<file path="config.mk">
export PLATFORM = asap7
export DESIGN_NAME = ws2812_rx
export DESIGN_NICKNAME = d
export VERILOG_FILES = /design/src/rtl/ws2812_rx.sv
export SDC_FILE = /design/constraint.sdc
export NUM_CORES = 1
export LEC_CHECK = 0
export CAP_MARGIN = 5
export CORE_ASPECT_RATIO = 0.8
export CORE_MARGIN = 1
export CORE_UTILIZATION = 45
export CORNER = TC
export CTS_CLUSTER_SIZE = 24
export DETAILED_ROUTE_END_ITERATION = 6
export DONT_BUFFER_PORTS = 1
export RECOVER_POWER = 100
export SYNTH_ARGS = -nofsm -noshare
export SYNTH_HDL_FRONTEND = slang
export SYNTH_SLANG_ARGS = --single-unit
</file>
<file path="constraint.sdc">
# times in ps, capacitances in fF
create_clock -name CLK -period 390 [get_ports CLK]
set_clock_uncertainty 20 [all_clocks]
set_input_delay 39 -clock CLK [delete_from_list [all_inputs] [get_ports CLK]]
set_output_delay 39 -clock CLK [all_outputs]
set_load 3 [all_outputs]
</file>
<file path="src/rtl/ws2812_rx.sv">
// WS2812 single-wire receiver: decodes bits by high-pulse width, assembles
// 24-bit GRB pixels, tags each with its frame index and detects the latch gap.
`timescale 1ns/1ps

module ws2812_rx #(
    parameter int NUM_LEDS     = 256,
    parameter int BIT_THRESH   = 30,
    parameter int MIN_HIGH     = 5,
    parameter int MAX_HIGH     = 100,
    parameter int RESET_CYCLES = 2500
) (
    input  logic                        CLK,
    input  logic                        RESET,
    input  logic                        DI,
    output logic [23:0]                 PIX_DATA,
    output logic [$clog2(NUM_LEDS)-1:0] PIX_ADDR,
    output logic                        PIX_VALID,
    output logic                        FRAME_DONE,
    output logic [$clog2(NUM_LEDS):0]   PIX_COUNT,
    output logic                        OVERFLOW,
    output logic                        ERR
);

    localparam int AW = $clog2(NUM_LEDS);
    localparam int CW = AW + 1;
    localparam int HW = $clog2(MAX_HIGH + 3);
    localparam int LW = $clog2(RESET_CYCLES + 1);

    typedef enum logic [1:0] {
        SYNC,
        IDLE,
        HIGH
    } state_t;

    state_t          state_q, state_d;
    logic            di_meta_q, di_meta_d;
    logic            di_s_q, di_s_d;
    logic [HW-1:0]   hcnt_q, hcnt_d;
    logic [LW-1:0]   lcnt_q, lcnt_d;
    logic [23:0]     shift_q, shift_d;
    logic [4:0]      bitcnt_q, bitcnt_d;
    logic [CW-1:0]   pixcnt_q, pixcnt_d;
    logic            got_bit_q, got_bit_d;
    logic            ovf_clr_q, ovf_clr_d;
    logic            pend_q, pend_d;
    logic [23:0]     pix_data_q, pix_data_d;
    logic [AW-1:0]   pix_addr_q, pix_addr_d;
    logic            pix_valid_q, pix_valid_d;
    logic            frame_done_q, frame_done_d;
    logic [CW-1:0]   pix_count_q, pix_count_d;
    logic            overflow_q, overflow_d;
    logic            err_q, err_d;

    logic [LW-1:0]   lcnt_inc;
    logic [HW-1:0]   hcnt_inc;
    logic [HW-1:0]   hwidth;

    // Saturating counter increments and the high time measured so far
    // (the IDLE cycle that saw the rising edge counts as the first high cycle).
    always_comb begin
        lcnt_inc = (lcnt_q == LW'(RESET_CYCLES)) ? lcnt_q : lcnt_q + LW'(1);
        hcnt_inc = (hcnt_q == HW'(MAX_HIGH + 1)) ? hcnt_q : hcnt_q + HW'(1);
        hwidth   = hcnt_q + HW'(1);
    end

    // Next-state logic: synchronizer, pixel hand-off, and the SYNC/IDLE/HIGH decoder.
    always_comb begin
        state_d      = state_q;
        di_meta_d    = DI;
        di_s_d       = di_meta_q;
        hcnt_d       = hcnt_q;
        lcnt_d       = lcnt_q;
        shift_d      = shift_q;
        bitcnt_d     = bitcnt_q;
        pixcnt_d     = pixcnt_q;
        got_bit_d    = got_bit_q;
        ovf_clr_d    = ovf_clr_q;
        pend_d       = 1'b0;
        pix_data_d   = pix_data_q;
        pix_addr_d   = pix_addr_q;
        pix_valid_d  = 1'b0;
        frame_done_d = 1'b0;
        pix_count_d  = pix_count_q;
        overflow_d   = overflow_q;
        err_d        = 1'b0;

        if (pend_q) begin
            if (pixcnt_q >= CW'(NUM_LEDS)) begin
                overflow_d = 1'b1;
            end else begin
                pix_valid_d = 1'b1;
                pix_data_d  = shift_q;
                pix_addr_d  = pixcnt_q[AW-1:0];
                pixcnt_d    = pixcnt_q + CW'(1);
            end
        end

        case (state_q)
            SYNC: begin
                if (di_s_q) begin
                    lcnt_d = '0;
                end else begin
                    lcnt_d = lcnt_inc;
                    if (lcnt_inc == LW'(RESET_CYCLES)) begin
                        state_d    = IDLE;
                        bitcnt_d   = '0;
                        pixcnt_d   = '0;
                        overflow_d = 1'b0;
                        got_bit_d  = 1'b0;
                        ovf_clr_d  = 1'b0;
                    end
                end
            end
            IDLE: begin
                if (di_s_q) begin
                    hcnt_d  = '0;
                    state_d = HIGH;
                end else begin
                    lcnt_d = lcnt_inc;
                    if (lcnt_inc == LW'(RESET_CYCLES) && got_bit_q) begin
                        frame_done_d = 1'b1;
                        pix_count_d  = (pixcnt_q > CW'(NUM_LEDS)) ? CW'(NUM_LEDS) : pixcnt_q;
                        err_d        = (bitcnt_q != 5'd0);
                        bitcnt_d     = '0;
                        pixcnt_d     = '0;
                        got_bit_d    = 1'b0;
                        ovf_clr_d    = 1'b1;
                    end
                end
            end
            HIGH: begin
                if (di_s_q) begin
                    hcnt_d = hcnt_inc;
                    if (hwidth >= HW'(MAX_HIGH)) begin
                        err_d    = 1'b1;
                        state_d  = SYNC;
                        lcnt_d   = '0;
                        bitcnt_d = '0;
                        shift_d  = '0;
                    end
                end else if (hwidth < HW'(MIN_HIGH)) begin
                    state_d = IDLE;
                end else begin
                    shift_d   = {shift_q[22:0], (hwidth >= HW'(BIT_THRESH))};
                    lcnt_d    = '0;
                    state_d   = IDLE;
                    got_bit_d = 1'b1;
                    if (ovf_clr_q) begin
                        overflow_d = 1'b0;
                        ovf_clr_d  = 1'b0;
                    end
                    if (bitcnt_q == 5'd23) begin
                        bitcnt_d = '0;
                        pend_d   = 1'b1;
                    end else begin
                        bitcnt_d = bitcnt_q + 5'd1;
                    end
                end
            end
            default: begin
                state_d = SYNC;
            end
        endcase
    end

    // State and output registers with synchronous reset back to SYNC.
    always_ff @(posedge CLK) begin
        if (RESET) begin
            state_q      <= SYNC;
            di_meta_q    <= 1'b0;
            di_s_q       <= 1'b0;
            hcnt_q       <= '0;
            lcnt_q       <= '0;
            shift_q      <= '0;
            bitcnt_q     <= '0;
            pixcnt_q     <= '0;
            got_bit_q    <= 1'b0;
            ovf_clr_q    <= 1'b0;
            pend_q       <= 1'b0;
            pix_data_q   <= '0;
            pix_addr_q   <= '0;
            pix_valid_q  <= 1'b0;
            frame_done_q <= 1'b0;
            pix_count_q  <= '0;
            overflow_q   <= 1'b0;
            err_q        <= 1'b0;
        end else begin
            state_q      <= state_d;
            di_meta_q    <= di_meta_d;
            di_s_q       <= di_s_d;
            hcnt_q       <= hcnt_d;
            lcnt_q       <= lcnt_d;
            shift_q      <= shift_d;
            bitcnt_q     <= bitcnt_d;
            pixcnt_q     <= pixcnt_d;
            got_bit_q    <= got_bit_d;
            ovf_clr_q    <= ovf_clr_d;
            pend_q       <= pend_d;
            pix_data_q   <= pix_data_d;
            pix_addr_q   <= pix_addr_d;
            pix_valid_q  <= pix_valid_d;
            frame_done_q <= frame_done_d;
            pix_count_q  <= pix_count_d;
            overflow_q   <= overflow_d;
            err_q        <= err_d;
        end
    end

    assign PIX_DATA   = pix_data_q;
    assign PIX_ADDR   = pix_addr_q;
    assign PIX_VALID  = pix_valid_q;
    assign FRAME_DONE = frame_done_q;
    assign PIX_COUNT  = pix_count_q;
    assign OVERFLOW   = overflow_q;
    assign ERR        = err_q;

endmodule

</file>
==> results.txt, run 1 <==
status: completed
grt total ovfl: 0
Fmax: 2610 MHz
Worst path max stage delay: 78 ps
M3 routed WL: 546 um
IO Port Bufs: 0
Synth Instances: 569
CTS tree: built
clock sink total: 109
count of different cell masters after synthesis: 31
M4 WL: 90 um
RSZ-0062 raised after global routing: false
Crit Path Class: reg2reg
Hold Path Depth: 5
area grow syn2layout: 4.92%
Die ar.: 220 um2
Ys Warns: 1
Seq/Total Area, Yosys: 43.1%
min Tclk post-route: 383 ps
Power Density: 7010 nW/um2
Cells after DPL: 637
first-pass iteration count of the detailed router: 4
Starting Density: 45.7%
largest net degree at the start of global routing: 43
final worst-path cycle share: 98.1%
M2 wire length: 544 um
vias in the first global route: 4156
largest fanout on the critical path: 24
Num CTS Buffers: 9
DPL Wire Length: 833 um
Clock Latency Late Sink: 69 ps
Iter 0 DRT Violations: 177
area of the mapped netlist: 73.8 um2
highest routed layer: M5
Nets: 573
critical-path cell list: OR5x1, OA211x2, AO211x2, NAND2x1, NAND2x2, OA21x2, NOR2x1
Clock Path Buffers: 2
first-pass GRT wire length: 1.95 mm
final setup vio count: 0
Hold Crit Class: in2reg
asr flop ratio synth: 0%
io pins: 48
Inserted Diodes: 0
WP data arrival: 415 ps
Placer Congestion: 0.529
max-slew violation count: 0
R2R cell count: 7
drc violations: 0
layout cell share with drive strength beyond 1: 27.7%
total length of routed wires: 1.21 mm
worst slew pin tran: 243 ps
Die H: 13.5 um
static leakage: 0.0747 uW
gr usage total: 6.77%
row count: 42
Req. time, crit path: 422 ps
setup TNS: 0 ps
Setup crit end kind: flop
vias: 4666
setup bufs post-CTS: 0
Avg Cell Area, Syn: 0.130 um2
CTS root buffer: BUFx4
maximum vdd drop: 2.85 mV
Core ar.: 162 um2
Most used DFF post-synth: DFFHQNx1
slowest cell on the critical path: DFFHQNx1
Via density: 7.09
crit path launch type: flop
max_slew headroom: 24.2%
Die Wd: 16.3 um
post-route insts no fill: 658
Avg WL per Cell: 1.84 um
Clock H-tree levels: 3
final hold vios: 0
Post-Syn Nets: 572
clock-pin slew on the worst setup and hold paths: 32 ps
post-detailed-route count of antenna-violating nets: 0
register bit total from synthesis: 109
max_cap viols: 0
-- metal layers --
metal,vias to the layer above,global-route usage (%)
M7,-,0
M3,195,12.6
M6,0,0
M5,0,1.34
M2,2532,16.6
M4,30,2.59
M1,1909,-
-- logic make-up (layout without fill, tap and decap cells) --
| group | Yosys count | count (layout) | share of synthesized area [%] |
|---|---|---|---|
| xor gates and xnor gates | 4 | 4 | 0.869 |
| DFF | 109 | 109 | 43.1 |
| AOI/OAI and AO/OA | 138 | 138 | 21.8 |
| buffers and inverters | 112 | 117 | 8.69 |
| and+or+nand+nor | 206 | 206 | 25.6 |
-- flip-flops by register name (all words and copies together), names as in the netlist --
signal	cells
PIX_DATA	24
shift_q	24
lcnt_q	12
PIX_COUNT	9
pixcnt_q	9
PIX_ADDR	8
hcnt_q	7
bitcnt_q	5
state_q	2
ERR	1
FRAME_DONE	1
OVERFLOW	1
PIX_VALID	1
di_meta_q	1
di_s_q	1
got_bit_q	1
ovf_clr_q	1
pend_q	1
-- final cells by class --
cell class                 instances  area, um2
fill                             801       84.2
multi-input combinational        348       35.6
sequential                       109       31.8
inverter                          75       3.28
tap                               84       2.45
timing repair buffer              27       2.22
clock buffer                      10       1.36
clock inverter                     5      0.802
-- Yosys cell counts (2+ instances only) --
master    instances  area (um2)
BUFx2            27        1.97
AND3x2            7       0.714
OAI21x1           5       0.583
AND4x1            4       0.408
NAND2x1          61        5.34
OR3x1            35        3.06
AOI21x1          24        2.80
XOR2x2            2       0.321
AND5x1            3       0.350
DFFHQNx1        109        31.8
OA21x2           30        3.06
NAND2x2           2       0.292
OA211x2          38        4.43
NAND3x1           2       0.321
INVx1            75        3.28
XNOR2x2           2       0.321
OR5x1             5       0.583
AND2x2           27        2.36
NOR2x1           29        2.54
OR4x1             9       0.919
BUFx3             5       0.437
AO21x1           18        1.57
AND3x1           13        1.14
AOI211x1          3       0.525
BUFx6f            5       0.729
OR2x2             7       0.612
OAI22x1          18        2.62
-- per-stage QoR --
step	total power, uW	area, um2	setup WS [ps]	hold WS, ps	utilization (%)
final	543	77.4	7.40	15.0	47.9
after global routing	555	77.4	2.54	9.45	47.9
after CTS	547	77.7	17.4	11.9	48.1
after detailed placement	356	75.1	25.3	20.2	46.4
after global placement	356	75.1	26.0	21.6	46.4
after floorplan	359	73.8	12.3	25.0	-
-- worst paths after layout --
kind	from	to	slack [ps]
hold / removal	DI	di_meta_q$_SDFF_PP0_	15
setup reg to reg	hcnt_q[0]$_SDFFE_PP0P_	shift_q[5]$_SDFFE_PP0P_	7
setup / recovery	hcnt_q[0]$_SDFFE_PP0P_	shift_q[5]$_SDFFE_PP0P_	7
hold reg to reg	di_meta_q$_SDFF_PP0_	di_s_q$_SDFF_PP0_	29
-- power by group --
group / internal, uW / switching (uW)
Sequential: 329 / 0.938
Clock: 77.2 / 120
Combinational: 5.00 / 10.7
Total: 411 / 132
-- layout by cell type (no fill, tap or decap), drive strengths merged, types with 7 or more instances in the layout --
master / instances
AND2: 27
OR2: 7
BUF: 37
AO21: 18
NOR2: 29
OA211: 38
NAND2: 63
DFFHQN: 109
AOI21: 24
INV: 79
OA21: 30
OAI22: 18
OR4: 10
AND3: 20
OR3: 35
-- timing repair --
item / in CTS / in global routing
hold buffers: 6 / 0
hold endpoints to repair: 50 / 0
resized for setup: 0 / 0
-- critical path, delay by kind of cell, from the launching register on --
| kind | cells | cell delay [ps] |
|---|---|---|
| simple gates | 4 | 134 |
| compound gates | 3 | 121 |
| flops | 1 | 78 |
Note: power is estimated with default switching activity, not from simulation.
==> run 2: changes to the inputs <==
- ABC_AREA: not set -> 1
- BUFFER_PORTS_ARGS: not set -> -buffer_cell BUFx4_ASAP7_75t_R
- DONT_BUFFER_PORTS: 1 -> not set
==> run 2 against run 1 <==
Effect of this change:
- cell count is 30% higher
- register-to-register slack better by 3 ps
- global-route usage is 0.67 points higher
- non-clock buffer count is 62 higher
- fmax is 0.85% higher
- highest routed layer unchanged
==> results.txt, run 2 <==
Avg Cell Area, Syn: 0.123 um2
grt total ovfl: 0
count of different cell masters after synthesis: 33
Inserted Diodes: 0
Final WS setup: 10.6 ps
final hold vios: 0
largest net degree at the start of global routing: 34
Sw Ratio: 33.0%
layout cell share with drive strength beyond 1: 36.3%
area leader, netlist: DFFHQNx1
Die ar.: 250 um2
Seq/Total Area, Yosys: 37.1%
register bit total from synthesis: 109
min Tclk post-route: 379 ps
Clock H-tree levels: 3
Placer Congestion: 0.552
max_cap viols: 0
area of the mapped netlist: 85.6 um2
synth cell count leaders: 122 x INVx1, 109 x DFFHQNx1, 88 x OA21x2
DPL Wire Length: 1.11 mm
status: completed
post-route insts no fill: 856
asr flop ratio synth: 0%
total length of routed wires: 1.50 mm
crit path launch: hcnt_q[1]$_SDFFE_PP0P_
crit path launch type: flop
Die Wd: 17.4 um
combinational share of power: 28.1%
worst r2r src: hcnt_q[1]$_SDFFE_PP0P_
vias: 5489
Multi-input gate area: 45.2 um2
io pins: 48
crit path capture: shift_q[5]$_SDFFE_PP0P_
Clock Path Buffers: 2
Crit Path Class: reg2reg
first-pass GRT wire length: 2.44 mm
Iter 0 DRT Violations: 71
largest fanout on the critical path: 24
Hold Crit Class: in2reg
share of the synthesized area in the top cell type: 37.1%
P_int: 562 uW
max-slew violation count: 0
FF+latch area: 31.8 um2
Nets: 764
Post-Syn Nets: 700
Cells after DPL: 832
Fmax: 2640 MHz
fill count: 966
Num CTS Buffers: 9
Via density: 6.41
max_slew headroom: 40.7%
Clk pwr share: 28.0%
Switching Power: 276 uW
clock sink total: 109
drc violations: 0
most frequent cell after synthesis: INVx1
Req. time, crit path: 426 ps
worst reg2reg setup slack: 11 ps
RR Endpoint: shift_q[5]$_SDFFE_PP0P_
Power Density: 8700 nW/um2
Avg WL per Cell: 1.75 um
CTS tree: built
maximum vdd drop: 3.83 mV
final worst-path cycle share: 97.3%
area grow syn2layout: 12.5%
Most used DFF post-synth: DFFHQNx1
most common cell after layout, fill and taps aside: INVx1
worst slew pin tran: 190 ps
gr usage total: 7.44%
vias in the first global route: 5178
Ys Warns: 1
WP data arrival: 415 ps
Starting Density: 45.8%
Setup crit end kind: flop
post-detailed-route count of antenna-violating nets: 0
Core ar.: 187 um2
most frequent cells in the layout: 120 x INVx1, 108 x DFFHQNx1, 88 x OA21x2
CTS root buffer: BUFx4
Synth Instances: 697
R2R cell count: 11
final setup vio count: 0
Clock Latency Late Sink: 70 ps
pre-CTS setup slack: 8.55 ps
first-pass iteration count of the detailed router: 4
static leakage: 0.103 uW
row count: 45
IO Port Bufs: 47
clock-pin slew on the worst setup and hold paths: 32 ps
Die H: 14.3 um
Sequential Power Share: 44.0%
synth top area cells: DFFHQNx1 37%, OA21x2 10%, NOR2x1 6.9%
==> run 2: changes by cell type after synthesis, sizes merged, moves of 17 or more <==
cell	before	now
OA21	30	88
XOR2	2	19
OA211	38	3
OAI22	18	0
NOR2	29	85
OR3	35	16
INV	75	122
==> run 2: layer usage <==
layer | GRT usage [%] | routed length, um | vias to the layer above
M1 | - | - | 2319
M5 | 1.57 | 28 | 0
M6 | 0 | 0 | 0
M3 | 14.0 | 692 | 217
M7 | 0 | 0 | -
M2 | 18.3 | 660 | 2914
M4 | 2.37 | 114 | 39
==> run 2: worst max-delay path, cell delays in order, from the launching register on <==
cell,delay [ps]
DFFHQNx1,67
NOR2x2,20
NAND2x1,20
NOR2x1,24
NAND3x1,28
XOR2x2,34
AND3x4,32
NOR2x1,14
OR2x2,26
BUFx6f,32
OAI21x1,14
AND3x2,29
==> run 2: cell type report <==
cell class / instances / area share (%)
tap: 90 / 2.72
multi-input combinational: 430 / 46.9
timing repair buffer: 89 / 9.02
sequential: 109 / 33.0
clock inverter: 3 / 0.605
inverter: 122 / 5.57
clock buffer: 13 / 2.19
==> run 2: how the worst min path moves through the flow <==
stage                               from              endpoint  slack (ps)  cells past startpoint
floorplan                             DI  di_meta_q$_SDFF_PP0_          26                      1
global route                          DI  di_meta_q$_SDFF_PP0_           3                      4
finish                                DI  di_meta_q$_SDFF_PP0_           8                      4
CTS                                   DI  di_meta_q$_SDFF_PP0_           6                      4
global placement    di_meta_q$_SDFF_PP0_     di_s_q$_SDFF_PP0_          30                      1
detailed placement  di_meta_q$_SDFF_PP0_     di_s_q$_SDFF_PP0_          29                      1
==> run 2: metrics by stage <==
| stage | cell area, um2 | hold WS (ps) | setup TNS (ps) | utilization, % | total power, uW |
|---|---|---|---|---|---|
| 6_report | 96.3 | 8.42 | 0 | 51.5 | 838 |
| 3_5_place_dp | 93.0 | 29.3 | 0 | 49.7 | 612 |
| 5_1_grt | 96.3 | 3.43 | -0.689 | 51.5 | 864 |
| 4_1_cts | 95.8 | 5.93 | 0 | 51.3 | 837 |
| 3_3_place_gp | 93.0 | 29.6 | 0 | 49.7 | 611 |
| 2_1_floorplan | 85.6 | 26.0 | 0 | - | 573 |
==> run 2: what timing repair did <==
action                     in CTS  in global routing
setup buffers                   0                  6
setup endpoints to repair       0                 35
hold buffers                    2                  0
resized for setup               0                  4
hold endpoints to repair        1                  0
==> run 2: logic make-up (layout without fill, tap and decap cells) <==
family	count (synthesis)	after routing	share of synthesized area [%]
flip-flops	109	109	37.1
XOR/XNOR	20	20	3.76
buffers and inverters	158	227	10.2
AO/OA/AOI/OAI	175	175	21.4
AND/OR/NAND/NOR	235	235	27.5
==> run 2: power by group through the flow <==
stage          Sequential, uW  Clock, uW  Combinational [uW]
6_report                  369        234                 235
5_1_grt                   370        248                 247
4_1_cts                   369        240                 229
3_5_place_dp              384          0                 228
3_3_place_gp              384          0                 227
2_1_floorplan             383          0                 190
